Note: the PDK is modified. The flow below ran on ASAP7 with modified .lib files, in which the cells' delays, pin capacitances and power were randomly rescaled. The results are therefore not those of the original ASAP7. The other PDK files (.lef, .gds, wire RC) are unchanged.

===== config.mk =====
export PLATFORM = asap7
export DESIGN_NAME = cell_pos_reader
export DESIGN_NICKNAME = d
export VERILOG_FILES = /design/src/rtl/cell_pos_reader_pkg.sv /design/src/rtl/cell_pos_fifo.sv /design/src/rtl/cell_pos_reader.sv
export SDC_FILE = /design/constraint.sdc
export NUM_CORES = 1
export LEC_CHECK = 0
export ABC_CLOCK_PERIOD_IN_PS = 279
export BC_NLDM_LIB_FILES = /design/modified/asap7sc7p5t_AO_RVT_FF_nldm_211120.lib /design/modified/asap7sc7p5t_INVBUF_RVT_FF_nldm_220122.lib /design/modified/asap7sc7p5t_OA_RVT_FF_nldm_211120.lib /design/modified/asap7sc7p5t_SIMPLE_RVT_FF_nldm_211120.lib /design/modified/asap7sc7p5t_SEQ_RVT_FF_nldm_220123.lib
export BUFFER_PORTS_ARGS = -buffer_cell BUFx2_ASAP7_75t_R
export CAP_MARGIN = 20
export CORE_ASPECT_RATIO = 0.5
export CORE_MARGIN = 1.5
export CORE_UTILIZATION = 45
export CORNER = BC
export CTS_BUF_LIST = BUFx2_ASAP7_75t_R BUFx4_ASAP7_75t_R BUFx8_ASAP7_75t_R
export CTS_CLUSTER_SIZE = 28
export DETAILED_ROUTE_END_ITERATION = 7
export GPL_ROUTABILITY_DRIVEN = 0
export GPL_TIMING_DRIVEN = 0
export PLACE_DENSITY = 0.63
export SETUP_SLACK_MARGIN = 15.0
export SLEW_MARGIN = 30
export SYNTH_ARGS = -nofsm -noshare
export SYNTH_HDL_FRONTEND = slang
export SYNTH_SLANG_ARGS = --single-unit

===== constraint.sdc =====
# times in ps, capacitances in fF
create_clock -name clk -period 279 [get_ports clk]
set_input_delay 55.8 -clock clk [delete_from_list [all_inputs] [get_ports clk]]
set_output_delay 55.8 -clock clk [all_outputs]
set_load 3 [all_outputs]

===== src/rtl/cell_pos_reader_pkg.sv =====
// Shared constants for the cell position reader: field widths, default
// geometry and the FSM state encodings.
package cell_pos_reader_pkg;

  localparam int unsigned POS_WIDTH       = 32;
  localparam int unsigned CR_DATA_WIDTH   = 3 * POS_WIDTH;
  localparam int unsigned CR_PARTICLE_NUM = 220;
  localparam int unsigned CR_ADDR_WIDTH   = 8;
  localparam int unsigned CR_FIFO_DEPTH   = 4;

  localparam int unsigned CR_STATE_W = 3;

  localparam logic [2:0] CR_IDLE     = 3'd0;
  localparam logic [2:0] CR_RD_CNT   = 3'd1;
  localparam logic [2:0] CR_WAIT_CNT = 3'd2;
  localparam logic [2:0] CR_STREAM   = 3'd3;
  localparam logic [2:0] CR_DRAIN    = 3'd4;
  localparam logic [2:0] CR_DONE     = 3'd5;

endpackage


===== src/rtl/cell_pos_fifo.sv =====
// Shift-style synchronous FIFO: the head entry always lives in slot 0, so the
// read data comes straight from a flop and stays put while not popped.
module cell_pos_fifo #(
  parameter int unsigned WIDTH = 105,
  parameter int unsigned DEPTH = 4
) (
  input  logic                     clk,
  input  logic                     rst_n,
  input  logic                     push,
  input  logic [WIDTH-1:0]         wdata,
  input  logic                     pop,
  output logic [WIDTH-1:0]         rdata,
  output logic                     empty,
  output logic                     full,
  output logic [$clog2(DEPTH):0]   count
);

  localparam int unsigned CW = $clog2(DEPTH) + 1;
  localparam int unsigned IW = $clog2(DEPTH);

  logic [WIDTH-1:0] entry_q [DEPTH];
  logic [WIDTH-1:0] entry_d [DEPTH];
  logic [CW-1:0]    count_q, count_d;
  logic             empty_q, empty_d;
  logic             full_q, full_d;
  logic             push_ok, pop_ok;
  logic [IW-1:0]    wr_idx;

  // A pop frees its slot in the same cycle, so push-while-full is legal with pop.
  always_comb begin
    pop_ok  = pop && !empty_q;
    push_ok = push && (!full_q || pop_ok);
    entry_d = entry_q;
    if (pop_ok) begin
      for (int unsigned i = 0; i < DEPTH - 1; i++) begin
        entry_d[i] = entry_q[i+1];
      end
    end
    wr_idx = pop_ok ? IW'(count_q - CW'(1)) : IW'(count_q);
    if (push_ok) begin
      entry_d[wr_idx] = wdata;
    end
    count_d = count_q + CW'(push_ok) - CW'(pop_ok);
    empty_d = (count_d == '0);
    full_d  = (count_d == CW'(DEPTH));
  end

  always_ff @(posedge clk or negedge rst_n) begin
    if (!rst_n) begin
      for (int unsigned i = 0; i < DEPTH; i++) begin
        entry_q[i] <= '0;
      end
      count_q <= '0;
      empty_q <= 1'b1;
      full_q  <= 1'b0;
    end else begin
      entry_q <= entry_d;
      count_q <= count_d;
      empty_q <= empty_d;
      full_q  <= full_d;
    end
  end

  assign rdata = entry_q[0];
  assign empty = empty_q;
  assign full  = full_q;
  assign count = count_q;

endmodule


===== src/rtl/cell_pos_reader.sv =====
// Read engine for one cell position RAM: fetches the particle count from word 0,
// then streams words 1..N through a credit-limited output FIFO.
module cell_pos_reader
  import cell_pos_reader_pkg::*;
#(
  parameter int unsigned DATA_WIDTH   = CR_DATA_WIDTH,
  parameter int unsigned PARTICLE_NUM = CR_PARTICLE_NUM,
  parameter int unsigned ADDR_WIDTH   = CR_ADDR_WIDTH,
  parameter int unsigned FIFO_DEPTH   = CR_FIFO_DEPTH
) (
  input  logic                  clk,
  input  logic                  rst_n,
  input  logic                  start,
  output logic                  busy,
  output logic                  done,
  output logic                  cnt_err,
  output logic [ADDR_WIDTH-1:0] mem_address,
  output logic                  mem_rden,
  input  logic [DATA_WIDTH-1:0] mem_q,
  output logic                  pos_valid,
  input  logic                  pos_ready,
  output logic [DATA_WIDTH-1:0] pos_data,
  output logic [ADDR_WIDTH-1:0] pos_id,
  output logic                  pos_last
);

  localparam int unsigned CW = $clog2(FIFO_DEPTH) + 1;
  localparam int unsigned SW = CW + 1;
  localparam int unsigned EW = DATA_WIDTH + ADDR_WIDTH + 1;
  localparam logic [ADDR_WIDTH-1:0] MAX_N = ADDR_WIDTH'(PARTICLE_NUM - 1);

  logic [CR_STATE_W-1:0] state_q, state_d;
  logic                  wait_q, wait_d;
  logic [ADDR_WIDTH-1:0] n_q, n_d;
  logic [ADDR_WIDTH-1:0] next_id_q, next_id_d;
  logic [ADDR_WIDTH-1:0] mem_address_q, mem_address_d;
  logic                  mem_rden_q, mem_rden_d;
  logic                  stream_rd_q, stream_rd_d;
  logic [CW-1:0]         inflight_q, inflight_d;
  logic                  cnt_err_q, cnt_err_d;
  logic                  busy_q, busy_d;
  logic                  done_q, done_d;
  logic                  vld1_q, vld1_d, vld2_q, vld2_d;
  logic [ADDR_WIDTH-1:0] id1_q, id1_d, id2_q, id2_d;

  logic [ADDR_WIDTH-1:0] n_raw, n_lat;
  logic                  n_over;
  logic [SW-1:0]         credit_sum;
  logic                  credit_ok;
  logic                  drain_empty;

  logic                  fifo_push, fifo_pop;
  logic [EW-1:0]         fifo_wdata, fifo_rdata;
  logic                  fifo_empty, fifo_full;
  logic [CW-1:0]         fifo_count;

  assign fifo_pop   = pos_valid & pos_ready;
  assign fifo_push  = vld2_q;
  assign fifo_wdata = {(id2_q == n_q), id2_q, mem_q};

  // Credit counts words issued but not yet accepted; a pop this cycle frees one.
  always_comb begin
    n_raw       = mem_q[ADDR_WIDTH-1:0];
    n_over      = (n_raw > MAX_N);
    n_lat       = n_over ? MAX_N : n_raw;
    credit_sum  = SW'(fifo_count) + SW'(inflight_q) - SW'(fifo_pop);
    credit_ok   = (credit_sum < SW'(FIFO_DEPTH)) && !(fifo_full && !fifo_pop);
    drain_empty = fifo_empty || ((fifo_count == CW'(1)) && fifo_pop);
  end

  always_comb begin
    state_d       = state_q;
    wait_d        = wait_q;
    n_d           = n_q;
    next_id_d     = next_id_q;
    mem_address_d = mem_address_q;
    mem_rden_d    = 1'b0;
    stream_rd_d   = 1'b0;
    cnt_err_d     = cnt_err_q;
    case (state_q)
      CR_IDLE: begin
        if (start) begin
          state_d       = CR_RD_CNT;
          mem_rden_d    = 1'b1;
          mem_address_d = '0;
          cnt_err_d     = 1'b0;
        end
      end
      CR_RD_CNT: begin
        state_d = CR_WAIT_CNT;
        wait_d  = 1'b0;
      end
      CR_WAIT_CNT: begin
        if (!wait_q) begin
          wait_d = 1'b1;
        end else begin
          n_d       = n_lat;
          cnt_err_d = n_over;
          if (n_lat == '0) begin
            state_d = CR_DONE;
          end else begin
            // Count word is visible now, so the first particle read goes out directly.
            state_d       = (n_lat == ADDR_WIDTH'(1)) ? CR_DRAIN : CR_STREAM;
            mem_rden_d    = 1'b1;
            stream_rd_d   = 1'b1;
            mem_address_d = ADDR_WIDTH'(1);
            next_id_d     = ADDR_WIDTH'(2);
          end
        end
      end
      CR_STREAM: begin
        if (credit_ok) begin
          mem_rden_d    = 1'b1;
          stream_rd_d   = 1'b1;
          mem_address_d = next_id_q;
          next_id_d     = next_id_q + ADDR_WIDTH'(1);
          if (next_id_q == n_q) begin
            state_d = CR_DRAIN;
          end
        end
      end
      CR_DRAIN: begin
        if ((inflight_q == '0) && drain_empty) begin
          state_d = CR_DONE;
        end
      end
      CR_DONE: begin
        state_d = CR_IDLE;
      end
      default: begin
        state_d = CR_IDLE;
      end
    endcase
    busy_d = (state_d != CR_IDLE);
    done_d = (state_d == CR_DONE);
  end

  // Valid/id shift register tracks the RAM's two-cycle read latency.
  always_comb begin
    vld1_d     = stream_rd_q;
    id1_d      = mem_address_q;
    vld2_d     = vld1_q;
    id2_d      = id1_q;
    inflight_d = inflight_q + CW'(stream_rd_d) - CW'(vld2_q);
  end

  always_ff @(posedge clk or negedge rst_n) begin
    if (!rst_n) begin
      state_q       <= CR_IDLE;
      wait_q        <= 1'b0;
      n_q           <= '0;
      next_id_q     <= '0;
      mem_address_q <= '0;
      mem_rden_q    <= 1'b0;
      stream_rd_q   <= 1'b0;
      inflight_q    <= '0;
      cnt_err_q     <= 1'b0;
      busy_q        <= 1'b0;
      done_q        <= 1'b0;
      vld1_q        <= 1'b0;
      vld2_q        <= 1'b0;
      id1_q         <= '0;
      id2_q         <= '0;
    end else begin
      state_q       <= state_d;
      wait_q        <= wait_d;
      n_q           <= n_d;
      next_id_q     <= next_id_d;
      mem_address_q <= mem_address_d;
      mem_rden_q    <= mem_rden_d;
      stream_rd_q   <= stream_rd_d;
      inflight_q    <= inflight_d;
      cnt_err_q     <= cnt_err_d;
      busy_q        <= busy_d;
      done_q        <= done_d;
      vld1_q        <= vld1_d;
      vld2_q        <= vld2_d;
      id1_q         <= id1_d;
      id2_q         <= id2_d;
    end
  end

  cell_pos_fifo #(
    .WIDTH (EW),
    .DEPTH (FIFO_DEPTH)
  ) u_fifo (
    .clk   (clk),
    .rst_n (rst_n),
    .push  (fifo_push),
    .wdata (fifo_wdata),
    .pop   (fifo_pop),
    .rdata (fifo_rdata),
    .empty (fifo_empty),
    .full  (fifo_full),
    .count (fifo_count)
  );

  assign busy        = busy_q;
  assign done        = done_q;
  assign cnt_err     = cnt_err_q;
  assign mem_address = mem_address_q;
  assign mem_rden    = mem_rden_q;
  assign pos_valid   = ~fifo_empty;
  assign pos_data    = fifo_rdata[DATA_WIDTH-1:0];
  assign pos_id      = fifo_rdata[DATA_WIDTH +: ADDR_WIDTH];
  assign pos_last    = fifo_rdata[EW-1];

endmodule


===== asap7_excerpts/config.mk =====
# Excerpt of asap7/config.mk
# A value set with ?= is a default, which the design's own settings replace.
export DONT_USE_CELLS          = *x1p*_ASAP7* *xp*_ASAP7*
export DONT_USE_CELLS          += SDF* ICG*
export PLACE_DENSITY ?= 0.60
export MIN_ROUTING_LAYER       ?= M2
export MIN_CLK_ROUTING_LAYER   ?= M4
export MAX_ROUTING_LAYER       ?= M7

===== asap7_excerpts/tech.lef =====
# Excerpt of asap7/lef/asap7_tech_1x_201209.lef
LAYER M1
  TYPE ROUTING ;
  DIRECTION VERTICAL ;
  PITCH 0.036 ;
  WIDTH 0.018 ;
END M1
LAYER M2
  TYPE ROUTING ;
  DIRECTION HORIZONTAL ;
  WIDTH 0.018 ;
  PITCH 0.045 0.036 ;
END M2
LAYER M3
  TYPE ROUTING ;
  DIRECTION VERTICAL ;
  PITCH 0.036 ;
  WIDTH 0.018 ;
END M3
LAYER M4
  TYPE ROUTING ;
  DIRECTION HORIZONTAL ;
  PITCH 0.048 ;
  WIDTH 0.024 ;
END M4
LAYER M5
  TYPE ROUTING ;
  DIRECTION VERTICAL ;
  PITCH 0.048 ;
  WIDTH 0.024 ;
END M5
LAYER M6
  TYPE ROUTING ;
  DIRECTION HORIZONTAL ;
  PITCH 0.064 ;
  WIDTH 0.032 ;
END M6
LAYER M7
  TYPE ROUTING ;
  DIRECTION VERTICAL ;
  PITCH 0.064 ;
  WIDTH 0.032 ;
  TYPE ROUTING ;
  DIRECTION VERTICAL ;
END M7
# Excerpt of asap7/lef/asap7sc7p5t_28_R_1x_220121a.lef
SITE asap7sc7p5t
  CLASS CORE ;
  SIZE 0.054 BY 0.270 ;
END asap7sc7p5t

===== asap7_excerpts/setRC.tcl =====
# Excerpt of asap7/setRC.tcl
# kohm/um and fF/um, for estimates until the routed wires are extracted.
set_layer_rc -layer M2 -resistance 4.62311E-02 -capacitance 1.84542E-01
set_layer_rc -layer M3 -resistance 3.63251E-02 -capacitance 1.53955E-01
set_layer_rc -layer M4 -resistance 2.03083E-02 -capacitance 1.89434E-01
set_layer_rc -layer M5 -resistance 1.93005E-02 -capacitance 1.71593E-01
set_layer_rc -layer M6 -resistance 1.18619E-02 -capacitance 1.76146E-01
set_layer_rc -layer M7 -resistance 1.25311E-02 -capacitance 1.47030E-01
set_wire_rc -signal -resistance 3.23151E-02 -capacitance 1.73323E-01
set_wire_rc -clock -resistance 5.13971E-02 -capacitance 1.44549E-01

===== asap7_excerpts/modified/cells.lib =====
/* modified .lib (not the original values) */
/* An excerpt, not the whole library; the values are the modified ones that the flow read. Cells:
   for some kinds of gate, the type with the most instances after synthesis of the first run. It
   also covers part of the worst setup path after layout of the first run. Some of that path's arcs
   have their delay table, with only the index points near the path's slews and loads. Where several
   tables fit an arc's edges, the slowest sets its delay; tables that set no delay on this path are
   left out. The other tables are samples, cut to their first index points. Units and nominal
   conditions, the same in each file, are given once. Other cells, attributes and tables are
   omitted. */
/* /design/modified/asap7sc7p5t_AO_RVT_FF_nldm_211120.lib (modified) */
library (asap7sc7p5t_AO_RVT_FF_nldm_211120) {
  delay_model : table_lookup;
  capacitive_load_unit (1,ff);
  leakage_power_unit : "1pW";
  time_unit : "1ps";
  voltage_unit : "1V";
  input_threshold_pct_fall : 50;
  input_threshold_pct_rise : 50;
  nom_voltage : 0.77;
  output_threshold_pct_fall : 50;
  output_threshold_pct_rise : 50;
  slew_lower_threshold_pct_fall : 10;
  slew_lower_threshold_pct_rise : 10;
  slew_upper_threshold_pct_fall : 90;
  slew_upper_threshold_pct_rise : 90;
  lu_table_template (delay_template_7x7_x1) {
    variable_1 : input_net_transition;
    variable_2 : total_output_net_capacitance;
  }
  power_lut_template (power_template_7x7_x1) {
    variable_1 : input_transition_time;
    variable_2 : total_output_net_capacitance;
  }
  cell (AO21x1_ASAP7_75t_R) {
    area : 0.08748;
    leakage_power () {
      value : 104.979;
    }
    pin (Y) {
      direction : output;
      function : "(A1 * A2) + (B)";
      internal_power () {
        related_pin : "B";
        when : "(!A1 * !A2)";
        rise_power (power_template_7x7_x1) {
          index_1 ("5, 10");
          index_2 ("0.72, 1.44");
          values ( \
            "0.171897, 0.179984", \
            "0.163643, 0.170298" \
          );
        }
      }
    }
    pin (A1) {
      direction : input;
      capacitance : 0.830811;
    }
    pin (A2) {
      direction : input;
      capacitance : 0.849792;
    }
    pin (B) {
      direction : input;
      capacitance : 0.85018;
    }
  }
  cell (AOI22x1_ASAP7_75t_R) {
    area : 0.1458;
    pin (Y) {
      direction : output;
      function : "(!A1 * !B1) + (!A1 * !B2) + (!A2 * !B1) + (!A2 * !B2)";
      timing () {
        related_pin : "A1";
        timing_sense : negative_unate;
        timing_type : combinational;
        when : "(A2 * !B1 * B2)";
        cell_rise (delay_template_7x7_x1) {
          index_1 ("20, 40");
          index_2 ("2.88, 5.76, 11.52, 23.04");
          values ( \
            "16.0902, 22.2888, 34.5428, 58.8883", \
            "20.8486, 27.8073, 40.1331, 64.507" \
          );
        }
      }
    }
    pin (A1) {
      direction : input;
      capacitance : 1.60654;
    }
    pin (A2) {
      direction : input;
      capacitance : 1.78885;
    }
    pin (B1) {
      direction : input;
      capacitance : 1.47827;
    }
    pin (B2) {
      direction : input;
      capacitance : 1.67307;
    }
  }
}
/* /design/modified/asap7sc7p5t_INVBUF_RVT_FF_nldm_220122.lib (modified) */
library (asap7sc7p5t_INVBUF_RVT_FF_nldm_211120) {
  lu_table_template (delay_template_7x7_x1) {
    variable_1 : input_net_transition;
    variable_2 : total_output_net_capacitance;
  }
  cell (BUFx2_ASAP7_75t_R) {
    area : 0.0729;
    leakage_power () {
      value : 91.3275;
    }
    pin (Y) {
      direction : output;
      function : "A";
      timing () {
        related_pin : "A";
        timing_sense : positive_unate;
        timing_type : combinational;
        cell_fall (delay_template_7x7_x1) {
          index_1 ("10, 20, 40, 80");
          index_2 ("2.88, 5.76, 11.52, 23.04");
          values ( \
            "13.9685, 17.0354, 22.6567, 33.5703", \
            "16.5073, 19.5763, 25.1635, 36.0711", \
            "20.4633, 23.6369, 29.2975, 40.219", \
            "25.975, 29.2361, 35.0533, 45.9459" \
          );
        }
      }
    }
    pin (A) {
      direction : input;
      capacitance : 0.588583;
    }
  }
  cell (INVx1_ASAP7_75t_R) {
    area : 0.04374;
    leakage_power () {
      value : 41.4226;
    }
    pin (Y) {
      direction : output;
      function : "!A";
      timing () {
        related_pin : "A";
        timing_sense : negative_unate;
        timing_type : combinational;
        cell_rise (delay_template_7x7_x1) {
          index_1 ("5, 10");
          index_2 ("0.72, 1.44");
          values ( \
            "5.14806, 7.10554", \
            "6.61307, 8.77241" \
          );
        }
      }
    }
    pin (A) {
      direction : input;
      capacitance : 0.820459;
    }
  }
}
/* /design/modified/asap7sc7p5t_OA_RVT_FF_nldm_211120.lib (modified) */
library (asap7sc7p5t_OA_RVT_FF_nldm_211120) {
  lu_table_template (delay_template_7x7_x1) {
    variable_1 : input_net_transition;
    variable_2 : total_output_net_capacitance;
  }
  cell (OA21x2_ASAP7_75t_R) {
    area : 0.10206;
    leakage_power () {
      value : 175.222;
    }
    pin (Y) {
      direction : output;
      function : "(A1 * B) + (A2 * B)";
    }
    pin (A1) {
      direction : input;
      capacitance : 0.834782;
    }
    pin (A2) {
      direction : input;
      capacitance : 0.875462;
    }
    pin (B) {
      direction : input;
      capacitance : 0.859033;
    }
  }
  cell (OA22x2_ASAP7_75t_R) {
    area : 0.1458;
    pin (Y) {
      direction : output;
      function : "(A1 * B1) + (A1 * B2) + (A2 * B1) + (A2 * B2)";
      timing () {
        related_pin : "B1";
        timing_sense : positive_unate;
        timing_type : combinational;
        when : "(A1 * A2 * !B2)";
        cell_fall (delay_template_7x7_x1) {
          index_1 ("5, 10, 20");
          index_2 ("1.44, 2.88");
          values ( \
            "14.5379, 16.4733", \
            "15.4172, 17.3547", \
            "17.2302, 19.1513" \
          );
        }
      }
    }
    pin (A1) {
      direction : input;
      capacitance : 0.824599;
    }
    pin (A2) {
      direction : input;
      capacitance : 0.876948;
    }
    pin (B1) {
      direction : input;
      capacitance : 0.760324;
    }
    pin (B2) {
      direction : input;
      capacitance : 0.834578;
    }
  }
}
/* /design/modified/asap7sc7p5t_SIMPLE_RVT_FF_nldm_211120.lib (modified) */
library (asap7sc7p5t_SIMPLE_RVT_FF_nldm_250407) {
  lu_table_template (delay_template_7x7) {
    variable_1 : input_net_transition;
    variable_2 : total_output_net_capacitance;
  }
  power_lut_template (power_template_7x7) {
    variable_1 : input_transition_time;
    variable_2 : total_output_net_capacitance;
  }
  cell (AND2x2_ASAP7_75t_R) {
    area : 0.08748;
    cell_leakage_power : 90.4756;
    leakage_power () {
      value : 90.4756;
    }
    pin (Y) {
      direction : output;
      function : "(A * B)";
      timing () {
        related_pin : "A";
        timing_sense : positive_unate;
        timing_type : combinational;
        cell_rise (delay_template_7x7) {
          index_1 ("5, 10, 20");
          index_2 ("1.44, 2.88");
          values ( \
            "14.5132, 16.9983", \
            "15.4819, 17.9646", \
            "17.2108, 19.7066" \
          );
        }
      }
      internal_power () {
        related_pin : "B";
        rise_power (power_template_7x7) {
          index_1 ("5, 10, 20");
          index_2 ("1.44, 2.88, 5.76");
          values ( \
            "0.594798, 0.614661, 0.633779", \
            "0.585804, 0.603166, 0.624218", \
            "0.574486, 0.585224, 0.607774" \
          );
        }
      }
    }
    pin (A) {
      direction : input;
      capacitance : 0.72953;
    }
    pin (B) {
      direction : input;
      capacitance : 0.744344;
    }
  }
  cell (FAx1_ASAP7_75t_R) {
    area : 0.20412;
    cell_leakage_power : 183.242;
    leakage_power () {
      value : 183.242;
    }
    pin (CON) {
      direction : output;
      function : "(!A * !B) + (!A * !CI) + (!B * !CI)";
      timing () {
        related_pin : "B";
        timing_sense : negative_unate;
        timing_type : combinational;
        when : "(!A * CI)";
        cell_rise (delay_template_7x7) {
          index_1 ("10, 20");
          index_2 ("0.72, 1.44");
          values ( \
            "11.9098, 14.7513", \
            "14.0634, 16.9044" \
          );
        }
      }
    }
    pin (SN) {
      direction : output;
      function : "(A * B * !CI) + (A * !B * CI) + (!A * B * CI) + (!A * !B * !CI)";
    }
    pin (A) {
      direction : input;
      capacitance : 2.77886;
    }
    pin (B) {
      direction : input;
      capacitance : 3.04909;
    }
    pin (CI) {
      direction : input;
      capacitance : 2.24575;
    }
  }
  cell (NAND2x1_ASAP7_75t_R) {
    area : 0.08748;
    cell_leakage_power : 116.106;
    leakage_power () {
      value : 116.106;
    }
    pin (Y) {
      direction : output;
      function : "(!A) + (!B)";
      timing () {
        related_pin : "A";
        timing_sense : negative_unate;
        timing_type : combinational;
        cell_rise (delay_template_7x7) {
          index_1 ("5, 10, 20");
          index_2 ("0.72, 1.44, 2.88");
          values ( \
            "10.0814, 12.6844, 17.7441", \
            "12.2122, 14.8307, 19.9248", \
            "15.9826, 19.0982, 24.3932" \
          );
        }
      }
    }
    pin (A) {
      direction : input;
      capacitance : 1.12214;
    }
    pin (B) {
      direction : input;
      capacitance : 1.12377;
    }
  }
  cell (NOR2x1_ASAP7_75t_R) {
    area : 0.08748;
    cell_leakage_power : 69.2681;
    leakage_power () {
      value : 69.2681;
    }
    pin (Y) {
      direction : output;
      function : "(!A * !B)";
      timing () {
        related_pin : "A";
        timing_sense : negative_unate;
        timing_type : combinational;
        cell_fall (delay_template_7x7) {
          index_1 ("10, 20, 40");
          index_2 ("2.88, 5.76, 11.52");
          values ( \
            "10.9925, 16.4181, 27.141", \
            "13.5071, 18.966, 29.7022", \
            "17.4773, 23.974, 34.889" \
          );
        }
      }
    }
    pin (A) {
      direction : input;
      capacitance : 1.10033;
    }
    pin (B) {
      direction : input;
      capacitance : 1.11523;
    }
  }
  cell (OR2x2_ASAP7_75t_R) {
    area : 0.08748;
    pin (Y) {
      direction : output;
      function : "(A) + (B)";
      timing () {
        related_pin : "B";
        timing_sense : positive_unate;
        timing_type : combinational;
        cell_fall (delay_template_7x7) {
          index_1 ("5, 10, 20");
          index_2 ("1.44, 2.88, 5.76");
          values ( \
            "17.523, 20.1661, 24.596", \
            "19.133, 21.7807, 26.2083", \
            "22.4045, 25.0374, 29.4751" \
          );
        }
      }
    }
    pin (A) {
      direction : input;
      capacitance : 0.843955;
    }
    pin (B) {
      direction : input;
      capacitance : 0.840902;
    }
  }
  cell (OR4x1_ASAP7_75t_R) {
    area : 0.10206;
    cell_leakage_power : 103.118;
    leakage_power () {
      value : 103.118;
    }
    pin (Y) {
      direction : output;
      function : "(A) + (B) + (C) + (D)";
    }
    pin (A) {
      direction : input;
      capacitance : 0.965687;
    }
    pin (B) {
      direction : input;
      capacitance : 0.902058;
    }
    pin (C) {
      direction : input;
      capacitance : 0.900131;
    }
    pin (D) {
      direction : input;
      capacitance : 0.926751;
    }
  }
  cell (TIEHIx1_ASAP7_75t_R) {
    area : 0.04374;
    cell_leakage_power : 1.50483;
    leakage_power () {
      value : 1.50483;
    }
    pin (H) {
      direction : output;
      function : "1";
    }
  }
  cell (XNOR2x2_ASAP7_75t_R) {
    area : 0.16038;
    cell_leakage_power : 165.171;
    leakage_power () {
      value : 165.171;
    }
    pin (Y) {
      direction : output;
      function : "(A * B) + (!A * !B)";
      timing () {
        related_pin : "A";
        timing_sense : non_unate;
        timing_type : combinational;
        cell_rise (delay_template_7x7) {
          index_1 ("10, 20, 40");
          index_2 ("1.44, 2.88, 5.76");
          values ( \
            "24.7365, 27.3048, 31.9001", \
            "27.0216, 29.5866, 34.1938", \
            "30.3101, 32.8748, 37.4802" \
          );
        }
      }
    }
    pin (A) {
      direction : input;
      capacitance : 1.11471;
    }
    pin (B) {
      direction : input;
      capacitance : 1.04477;
    }
  }
}
/* /design/modified/asap7sc7p5t_SEQ_RVT_FF_nldm_220123.lib (modified) */
library (asap7sc7p5t_SEQ_RVT_FF_nldm_220123) {
  lu_table_template (delay_template_7x7) {
    variable_1 : input_net_transition;
    variable_2 : total_output_net_capacitance;
  }
  power_lut_template (passive_power_template_7x1) {
    variable_1 : input_transition_time;
  }
  cell (DFFASRHQNx1_ASAP7_75t_R) {
    area : 0.37908;
    leakage_power () {
      value : 204.018;
    }
    pin (QN) {
      direction : output;
      function : "IQN";
      timing () {
        related_pin : "CLK";
        timing_sense : non_unate;
        timing_type : rising_edge;
        cell_fall (delay_template_7x7) {
          index_1 ("10, 20, 40");
          index_2 ("2.88, 5.76");
          values ( \
            "45.8798, 55.0287", \
            "48.5441, 57.6935", \
            "52.4749, 61.6316" \
          );
        }
      }
    }
    pin (CLK) {
      direction : input;
      capacitance : 0.548436;
      internal_power () {
        when : "(!D * !RESETN * !SETN * !QN)";
        rise_power (passive_power_template_7x1) {
          index_1 ("5, 10");
          values ( \
            "0.424815, 0.418668" \
          );
        }
      }
    }
    pin (D) {
      direction : input;
      capacitance : 0.679538;
    }
    pin (RESETN) {
      direction : input;
      capacitance : 0.875171;
    }
    pin (SETN) {
      direction : input;
      capacitance : 1.26926;
    }
    ff (IQN,IQNN) {
      clear : "!SETN";
      clocked_on : "CLK";
      next_state : "!D";
      preset : "!RESETN";
    }
  }
}

(results with the modified .lib)
## The excerpt's cells in the synthesized netlist of the first run

Cells by type:

| cell type | number | total area (sq um) |
|---|---|---|
| DFFASRHQNx1 | 479 | 181.579 |
| AO21x1 | 428 | 37.441 |
| AND2x2 | 326 | 28.518 |
| BUFx2 | 252 | 18.371 |
| INVx1 | 159 | 6.955 |
| NOR2x1 | 110 | 9.623 |
| XNOR2x2 | 23 | 3.689 |
| OA21x2 | 15 | 1.531 |
| NAND2x1 | 14 | 1.225 |
| OR4x1 | 13 | 1.327 |
| OR2x2 | 6 | 0.525 |
| AOI22x1 | 3 | 0.437 |
| FAx1 | 1 | 0.204 |
| OA22x2 | 1 | 0.146 |
| TIEHIx1 | 1 | 0.044 |
| types not in the excerpt (21) | 416 | 66.164 |
| total | 2,247 | 357.779 |

## Slew, load and delay along the final worst setup path of the first run

Extracted parasitics: loads include the wires, and delays are computed at the effective capacitance, not at the whole load.

- Path type: register to register
- Clock arrival at the launching flip-flop: 55.2 ps

Arcs:

| cell type | timing arc | edge in and out | wire delay to the input (ps) | slew at the input (ps) | load (fF) | arc delay (ps) | output arrival (ps) |
|---|---|---|---|---|---|---|---|
| DFFASRHQNx1 | CLK to QN | rise to fall | 0.0 | 10.3 | 3.64 | 48.2 | 103.4 |
| BUFx2 | A to Y | fall to fall | 0.1 | 29.9 | 6.83 | 22.3 | 125.8 |
| OR2x2 | B to Y | fall to fall | 0.7 | 17.5 | 1.00 | 20.8 | 147.3 |
| OA22x2 | B1 to Y | fall to fall | 0.1 | 7.5 | 0.79 | 14.1 | 161.4 |
| AO32x1 | A2 to Y | fall to fall | 0.1 | 5.4 | 3.85 | 24.2 | 185.7 |
| AOI22x1 | A1 to Y | fall to rise | 0.8 | 21.0 | 11.10 | 32.8 | 219.3 |
| BUFx6f | A to Y | rise to rise | 1.5 | 62.7 | 10.90 | 20.7 | 241.5 |
| NOR2x1 | A to Y | rise to fall | 0.5 | 13.1 | 3.21 | 12.3 | 254.3 |
| FAx1 | B to CON | fall to rise | 0.3 | 17.0 | 1.32 | 15.7 | 270.3 |
| XNOR2x2 | A to Y | rise to rise | 0.1 | 23.9 | 0.75 | 26.4 | 296.8 |

- Arrival: 296.9 ps
- Data required time: 320.0 ps
- Slack: 23.1 ps

(results with the modified .lib)
==> results of run 1 <==
==> cells by family after synthesis <==
logic type,count (synthesis),share of synthesized area (%)
AOI/OAI and AO/OA,787,27.4
xor gates and xnor gates,23,1.03
adders and majority gates,1,0.0571
buffers and inverters,449,8.25
DFF,479,50.8
other,1,0.0122
and+or+nand+nor,507,12.5
==> power by group <==
part / total (mW) / internal [mW] / leakage (nW) / switching [mW]
clock: 2.01 / 1.06 / 10.6 / 0.957
combinational: 6.32 / 3.48 / 138 / 2.84
sequential: 6.69 / 5.68 / 61.3 / 1.01
total: 15.0 / 10.2 / 210 / 4.81
==> final cells by class <==
type | instances | share of cell area, %
inverter | 160 | 1.70
multi-input combinational | 1318 | 35.4
timing repair buffer | 218 | 4.25
tie | 479 | 5.06
clock inverter | 2 | 0.0352
sequential | 479 | 43.9
tap | 183 | 1.29
clock buffer | 86 | 2.92
buffer | 289 | 5.45
==> worst paths after layout <==
| path | slack (ps) | endpoint | cells past startpoint |
|---|---|---|---|
| worst max-delay path | 23 | inflight_q[2] | 9 |
| worst min-delay path | 8 | u_fifo.rdata[47] | 2 |
| worst max register to register | 23 | inflight_q[2] | 9 |
| worst min register to register | 30 | id2_q[3] | 1 |
| max in group asynchronous | 26 | busy | 6 |
| min in group clk | 13 | u_fifo.entry_q[150] | 2 |
==> metrics by stage <==
stage | setup TNS (ps) | instance area [um^2] | util, % | setup WS [ps] | std cells
final | 0 | 414 | 52.7 | 23.1 | 3214
after global placement | -152738 | 399 | 50.8 | -589 | 3117
after global routing | 0 | 414 | 52.7 | 17.1 | 3214
after CTS | 0 | 414 | 52.7 | 22.2 | 3212
after floorplan | 0 | 379 | - | 16.2 | 2725
after detailed placement | -3.20 | 401 | 51.1 | -3.20 | 3123
==> state kept, by name (all words and copies together) (netlist names), 3 cells and up <==
signal	flops
u_fifo.entry_q	315
u_fifo.rdata	105
id1_q	8
id2_q	8
mem_address	8
n_q	8
next_id_q	8
inflight_q	3
state_q	3
u_fifo.count	3
==> layer usage <==
layer | part of all wire (%) | global-route usage (%)
M2 | 38 | 22.3
M3 | 50 | 19.7
M4 | 7.6 | 2.08
M5 | 3.9 | 2.43
M6 | 0 | 0
M7 | 0 | 0
==> timing repair <==
action | 4_1_cts | 5_1_grt
endpoints found under the hold margin | 15 | 0
setup endpoints to repair | 0 | 28
setup buffers | 0 | 1
hold buffers | 1 | 0
==> critical path, delay by kind of cell (launching register included) <==
family	cells	cell delay (ps)
buf+inv	2	43
flops	1	48
fa+ha+maj	1	16
compound gates	3	71
simple gates	2	33
xor+xnor	1	26
==> Yosys cell counts <==
| master | instances |
|---|---|
| FAx1 | 1 |
| BUFx4f | 1 |
| AND4x1 | 11 |
| AOI21x1 | 3 |
| OR2x2 | 6 |
| OA211x2 | 1 |
| BUFx12f | 1 |
| OA21x2 | 15 |
| AOI22x1 | 3 |
| BUFx6f | 1 |
| NOR2x1 | 110 |
| TIEHIx1 | 1 |
| OR2x6 | 1 |
| AND3x1 | 17 |
| NOR3x1 | 1 |
| BUFx3 | 3 |
| XNOR2x2 | 23 |
| AO31x2 | 1 |
| OAI21x1 | 10 |
| AO21x1 | 428 |
| AO22x1 | 2 |
| OAI22x1 | 2 |
| AO221x1 | 3 |
| AND2x2 | 326 |
| BUFx4 | 20 |
| INVx4 | 1 |
| BUFx2 | 252 |
| AOI211x1 | 315 |
| NAND2x1 | 14 |
| INVx1 | 159 |
| OA22x2 | 1 |
| AO32x1 | 3 |
| OR3x1 | 8 |
| BUFx5 | 11 |
| OR4x1 | 13 |
| DFFASRHQNx1 | 479 |
==> impl_metrics.yaml, run 1 <==
pwr:
  power_mw: 15.0
  leakagePower_nw: 210
  p_per_area_nw_per_um2: 36300
  vdd_drop_max_v: 0.00672
layout:
  nFillCells: 4175
  ff_latch_area_um2: 182
  n_antenna_cell: 0
  final_cell_mix: "489 x BUFx2, 479 x DFFASRHQNx1, 479 x TIEHIx1, 428 x AO21x1, 326 x AND2x2"
  drive_gt1_share_pct: 32.0
  nets: 3098
  area_delta_synth_final_pct: 15.7
  multi_input_area_um2: 147
  final_common_cell: "BUFx2"
yosys:
  yosys_register_bits: 479
  synth_top_area_share_pct: 50.8
  synth_area_leader_cell: "DFFASRHQNx1"
  synth_area_per_cell_um2: 0.159
  synth_warnings: 1
  synth_cells: 2247
  ys_types: 36
  synth_top_cells_by_area: "DFFASRHQNx1 51%, AOI211x1 15%, AO21x1 10%"
  synth_area_um2: 358
  seq_area_frac_synth_pct: 50.8
drt:
  drcViolationCount: 0
  ant_nets: 0
  drtPass1Iterations: 4
  dr_total_vias: 23400
  routedWlPerCell_um: 2.45
  dr_wl_m3_mm: 3.95
  wl_m2_mm: 3.02
  wl_m4_um: 600
  vias_per_cell: 7.29
  dr.first_iter.drc_count: 493
  finalWirelength_mm: 7.88
setup_path:
  end_kind: "flip-flop"
  crit_fanout: 10
  path_class: "flip-flop to flip-flop"
  worstPathCellList: "BUFx2, OR2x2, OA22x2, AO32x1, AOI22x1, BUFx6f, NOR2x1, FAx1, XNOR2x2"
  max_stage_delay_ps: 48
  worst_setup_path_start_kind: "flip-flop"
  regToRegStartpoint: "inflight_q[1]"
  crit_arrival_ps: 297
  crit_path_start: "inflight_q[1]"
  slowest_stage: "DFFASRHQNx1"
  cp.required_ps: 320
placed_design:
  hpwl_mm: 5.65
  numPortBuffers: 209
timing:
  tightest_slew_ps: 235
  timing.hold.ws_ps: 7.74
  min_period_over_period_pct: 91.7
  rsz0062_at_grt: "no"
  finClkSkew_ps: 4.25
  period_minus_slack_ps: 256
  max_slew_margin_pct: 26.7
  finalSetupViolations: 0
  max_freq_mhz: 3910
  hold_violations: 0
  final_max_slew_viol_count: 0
flow_run:
  cap_violations: 0
cts:
  cts_sinks: 479
  cts.htree.levels: 2
  cts_resized: 0
  clockRootBuffer: "BUFx8"
  insertion_delay_ps: 57
  numCtsBuffers: 52
  clockBufferDepth: 3
  cts_tree: "done"
  clk_pin_slew_ps: 10
grt:
  grt_overflow: 0
  grt_max_degree: 93
  globalRouteTotalUtil_pct: 9.51
  grt_pass1_vias: 21700
  grt_pass1_wl_mm: 12.2
floorplanning:
  die_x_um: 42.9
  die_h_um: 22.9
  pin_count: 218
  initial_core_util_pct: 45.5
  dieArea_um2: 983
  core_um2: 785
  num_rows: 73
status:
  status: "complete, no violations"
hold_path:
  hp-class: "input port to async pin"
Note: power is estimated with default switching activity, not from simulation.
==> inputs of run 2 (changes only) <==
--- a/config.mk
+++ b/config.mk
@@ -5,6 +5,7 @@
 export SDC_FILE = /design/constraint.sdc
 export NUM_CORES = 1
 export LEC_CHECK = 0
+export ABC_AREA = 1
 export ABC_CLOCK_PERIOD_IN_PS = 279
 export BC_NLDM_LIB_FILES = /design/modified/asap7sc7p5t_AO_RVT_FF_nldm_211120.lib /design/modified/asap7sc7p5t_INVBUF_RVT_FF_nldm_220122.lib /design/modified/asap7sc7p5t_OA_RVT_FF_nldm_211120.lib /design/modified/asap7sc7p5t_SIMPLE_RVT_FF_nldm_211120.lib /design/modified/asap7sc7p5t_SEQ_RVT_FF_nldm_220123.lib
 export BUFFER_PORTS_ARGS = -buffer_cell BUFx2_ASAP7_75t_R
(results with the modified .lib)
==> impl_metrics.yaml, run 2 <==
layout:
  fin_util_pct: 52.7
  final_cells: 3703
  n_antenna_cell: 0
  largest_reg_flops: 315
  area_delta_synth_final_pct: 16.1
  largest-register: "u_fifo.entry_q"
  drive_gt1_share_pct: 22.3
  final_common_cell: "INVx1"
  final_cell_mix: "583 x INVx1, 571 x NOR2x1, 493 x BUFx2, 479 x DFFASRHQNx1, 479 x TIEHIx1"
  nets: 3576
hold_path:
  hp-class: "input port to async pin"
yosys:
  synth_cells: 2699
  synth_warnings: 1
  synth_area_leader_cell: "DFFASRHQNx1"
  synth_commonest_cells: "585 x INVx1, 573 x NOR2x1, 479 x DFFASRHQNx1"
  synth_top_area_share_pct: 47.2
  synth-main-ff-cell: "DFFASRHQNx1"
  async_reset_ff_share_pct: 100
  seq_area_frac_synth_pct: 47.2
  synth_area_per_cell_um2: 0.143
  synth_top_cells_by_area: "DFFASRHQNx1 47%, NOR2x1 13%, AOI221x1 11%"
  synth_area_um2: 385
  ys_types: 30
  synth_most_common_cell: "INVx1"
  yosys_register_bits: 479
floorplanning:
  initial_core_util_pct: 45.4
  die_h_um: 23.7
  num_rows: 76
  die_x_um: 44.4
  core_um2: 848
  dieArea_um2: 1050
  pin_count: 218
pwr:
  leakagePower_nw: 219
  power_mw: 16.4
  p_seq_share_pct: 40.3
  p_per_area_nw_per_um2: 36800
  combPwrFrac_pct: 46.5
  p_clk_share_pct: 13.2
  vdd_drop_max_v: 0.00824
  swShare_pct: 37.3
  p_sw_mw: 6.13
  internal_power_mw: 10.3
timing:
  finClkSkew_ps: 4.94
  max_freq_mhz: 3720
  min_period_over_period_pct: 96.4
  max_slew_margin_pct: 15.6
  tightest_slew_ps: 270
  finalSetupViolations: 0
  finalSetupTns_ps: 0
  rsz0062_at_grt: "no"
  hold_violations: 0
  period_minus_slack_ps: 269
  timing.hold.ws_ps: 8.67
  final_max_slew_viol_count: 0
cts:
  clk_pin_slew_ps: 10
  insertion_delay_ps: 58
  clockRootBuffer: "BUFx8"
  cts_sinks: 479
  numCtsBuffers: 53
  cts_tree: "done"
  clockBufferDepth: 3
  cts.htree.levels: 2
setup_path:
  path_class: "input port to async pin"
  end_kind: "async pin"
  worst_setup_path_start_kind: "input port"
  cp.required_ps: 345
  crit_fanout: 94
  crit_arrival_ps: 335
drt:
  dr_total_vias: 26400
  vias_per_cell: 7.12
  drtPass1Iterations: 5
  drcViolationCount: 0
  dr.first_iter.drc_count: 611
  ant_nets: 0
  finalWirelength_mm: 8.87
  routedWlPerCell_um: 2.40
placed_design:
  numPortBuffers: 215
  dp.cells: 3588
  hpwl_mm: 6.23
grt:
  grt_max_degree: 106
  grt_pass1_wl_mm: 13.5
  grt_pass1_vias: 24300
  globalRouteTotalUtil_pct: 10.0
  grt_overflow: 0
status:
  status: "complete, no violations"
flow_run:
  cap_violations: 0
run 2: cell families after synthesis:
kind of cell    after synthesis  share of synthesized area (%)
simple gates                628                           14.6
other cells                   1                         0.0114
buf+inv                     873                           12.2
compound gates              689                           24.8
fa+ha+maj                     1                         0.0531
flops                       479                           47.2
xor+xnor                     28                           1.17
run 2: critical path: stages:
cell	delay (ps)
BUFx2	9
BUFx8	17
BUFx24	20
BUFx24	16
BUFx16f	20
BUFx24	15
BUFx16f	28
BUFx16f	30
run 2: final cells by class:
cell class              count  area (um^2)
well taps                 191         5.57
flip-flops and latches    479          182
repair buffers            243         21.3
clock buffers              87         13.2
tie cells                 479         21.0
fillers                  4644          401
clock inverters             5        0.350
multi-input cells        1346          156
inverters                 586         25.7
plain buffers             287         21.6
run 2: power groups by stage:
stage	clock network (mW)	registers [mW]	logic, mW
floorplan	0	6.59	6.47
global placement	0	6.78	7.50
detailed placement	0	6.69	7.55
CTS	2.20	6.62	7.64
global route	2.29	6.68	8.00
finish	2.17	6.62	7.65
run 2: repair_timing:
item,in CTS,in global routing
hold buffers,1,0
setup buffers,10,6
pin swaps,4,1
resized for setup,9,11
cloned,0,4
hold endpoints to repair,22,0
setup endpoints to repair,284,242
run 2: final timing paths:
check | start | to | slack (ps) | cells past startpoint
min in group clk | mem_q[27] | u_fifo.entry_q[237] | 11 | 3
max in group clk | u_fifo.empty | u_fifo.entry_q[275] | 21 | 10
min reg2reg | id1_q[2] | id2_q[2] | 26 | 1
min | rst_n | u_fifo.rdata[68] | 9 | 2
max reg2reg | u_fifo.empty | u_fifo.entry_q[275] | 21 | 10
max | rst_n | u_fifo.entry_q[20] | 10 | 8
run 2: metrics by stage:
step	setup slack [ps]	cell area [um^2]
3_5_place_dp	-22.3	429
5_1_grt	14.3	447
2_1_floorplan	15.0	406
6_report	10.1	447
3_3_place_gp	-608	427
4_1_cts	15.9	444
run 2: per-layer routing:
metal	GRT usage (%)	wire [um]
M2	23.6	3380
M3	20.8	4400
M4	2.24	693
M5	2.55	385
M6	0	20
M7	0	0
==> inputs of run 3 (changes only) <==
--- a/config.mk
+++ b/config.mk
@@ -10,7 +10,6 @@
 export BC_NLDM_LIB_FILES = /design/modified/asap7sc7p5t_AO_RVT_FF_nldm_211120.lib /design/modified/asap7sc7p5t_INVBUF_RVT_FF_nldm_220122.lib /design/modified/asap7sc7p5t_OA_RVT_FF_nldm_211120.lib /design/modified/asap7sc7p5t_SIMPLE_RVT_FF_nldm_211120.lib /design/modified/asap7sc7p5t_SEQ_RVT_FF_nldm_220123.lib
 export BUFFER_PORTS_ARGS = -buffer_cell BUFx2_ASAP7_75t_R
 export CAP_MARGIN = 20
-export CORE_ASPECT_RATIO = 0.5
 export CORE_MARGIN = 1.5
 export CORE_UTILIZATION = 45
 export CORNER = BC
(results with the modified .lib)
==> impl_metrics.yaml, run 3 (synthesis gave the netlist of run 2 again) <==
timing:
  setup_ws_ps: 24.2
  finClkSkew_ps: 5.72
  rsz0062_at_grt: "no"
  hold_violations: 0
  min_period_over_period_pct: 91.3
  max_freq_mhz: 3920
  period_minus_slack_ps: 255
  finalSetupViolations: 0
  tightest_slew_ps: 249
  final_max_slew_viol_count: 0
  finalSetupTns_ps: 0
  max_slew_margin_pct: 22.3
floorplanning:
  initial_core_util_pct: 45.6
  pin_count: 218
  num_rows: 107
  die_h_um: 32.2
  core_um2: 844
  die_x_um: 32.2
  dieArea_um2: 1040
drt:
  vias_per_cell: 7.11
  drcViolationCount: 0
  dr_total_vias: 26900
  drtPass1Iterations: 4
  finalWirelength_mm: 9.31
  routedWlPerCell_um: 2.46
  dr.first_iter.drc_count: 493
  ant_nets: 0
grt:
  globalRouteTotalUtil_pct: 10.6
  grt_pass1_vias: 24900
  grt_overflow: 0
  grt_pass1_wl_mm: 14.2
  grt_max_degree: 86
setup_path:
  cp.required_ps: 323
  max_stage_delay_ps: 50
  slowest_stage: "DFFASRHQNx1"
  path_buf_inv: 3
  worst_setup_path_start_kind: "flip-flop"
  worstPathCellList: "AND3x1, NAND2x2, AOI21x1, AO21x1, BUFx2, BUFx6f, AND2x2, FAx1, XNOR2x2, INVx1"
  end_kind: "flip-flop"
  critPathTopFamily: "simple AND/OR/NAND/NOR gates"
  path_class: "flip-flop to flip-flop"
  crit_arrival_ps: 298
  crit_fanout: 10
layout:
  stdcell_area_um2: 447
  final_cell_mix: "583 x INVx1, 571 x NOR2x1, 499 x BUFx2, 479 x DFFASRHQNx1, 479 x TIEHIx1"
  area_delta_synth_final_pct: 16.3
  nets: 3574
  nFillCells: 4522
  largest-register: "u_fifo.entry_q"
  drive_gt1_share_pct: 22.3
  largest_reg_flops: 315
  multi_input_area_um2: 156
  n_antenna_cell: 0
  ff_latch_area_um2: 182
  final_common_cell: "INVx1"
pwr:
  p_per_area_nw_per_um2: 36900
  vdd_drop_max_v: 0.00906
  power_mw: 16.5
  leakagePower_nw: 217
cts:
  insertion_delay_ps: 57
  numCtsBuffers: 58
  cts_sinks: 479
  clockBufferDepth: 3
  cts_tree: "done"
  clk_pin_slew_ps: 9
  clockRootBuffer: "BUFx8"
  cts.htree.levels: 2
placed_design:
  placed_area_um2: 431
  dpl_worst_slack_ps: -29.4
  hpwl_mm: 6.60
  numPortBuffers: 215
hold_path:
  hp-class: "input port to async pin"
status:
  status: "complete, no violations"
flow_run:
  cap_violations: 0
==> run 3: final timing paths <==
| path | start | endpoint | slack, ps | depth (start not counted) |
|---|---|---|---|---|
| worst max-delay path | state_q[2] | inflight_q[2] | 24 | 10 |
| worst min-delay path | rst_n | u_fifo.rdata[81] | 6 | 1 |
| worst max register to register | state_q[2] | inflight_q[2] | 24 | 10 |
| worst min register to register | id1_q[4] | id2_q[4] | 30 | 1 |
| max in group asynchronous | rst_n | u_fifo.entry_q[134] | 76 | 4 |
| min in group clk | mem_q[51] | u_fifo.entry_q[261] | 11 | 3 |
==> run 3: layer usage <==
layer	track usage [%]	routed length [um]
M2	25.6	3540
M3	21.3	4500
M4	2.53	900
M5	2.65	366
M6	0	2
M7	0	0
==> run 3: worst register-to-register path: stages (launching register included) <==
cell and delay [ps]:
DFFASRHQNx1 50, AND3x1 29, NAND2x2 22, AOI21x1 14
AO21x1 16, BUFx2 18, BUFx6f 19, AND2x2 21
FAx1 15, XNOR2x2 31, INVx1 6
==> run 3: stage by stage <==
step	instances	hold slack, ps	utilization, %
after floorplan	3177	30.2	-
after global placement	3660	30.3	50.9
after detailed placement	3666	30.9	51.1
after CTS	3772	2.24	52.9
after global routing	3779	2.11	53.0
final	3779	5.69	53.0
==> run 3: layout make-up <==
type	count	area share (%)
plain buffers	287	4.83
tie cells	479	4.68
repair buffers	236	4.33
inverters	586	5.74
flip-flops and latches	479	40.6
clock inverters	4	0.0522
well taps	268	1.75
multi-input cells	1346	35.0
clock buffers	94	3.04
==> run 3: where the power goes <==
part / leakage, nW / switching (mW) / internal (mW)
combinational: 146 / 4.28 / 3.42
sequential: 59.1 / 0.930 / 5.69
clock: 12.0 / 0.988 / 1.20
==> run 3: repair_timing <==
item                       in CTS  in global routing
hold buffers                    0                  0
pin swaps                       3                  2
resized for setup               9                 12
gates cloned                    0                  0
setup buffers                   8                  6
setup endpoints to repair     343                336
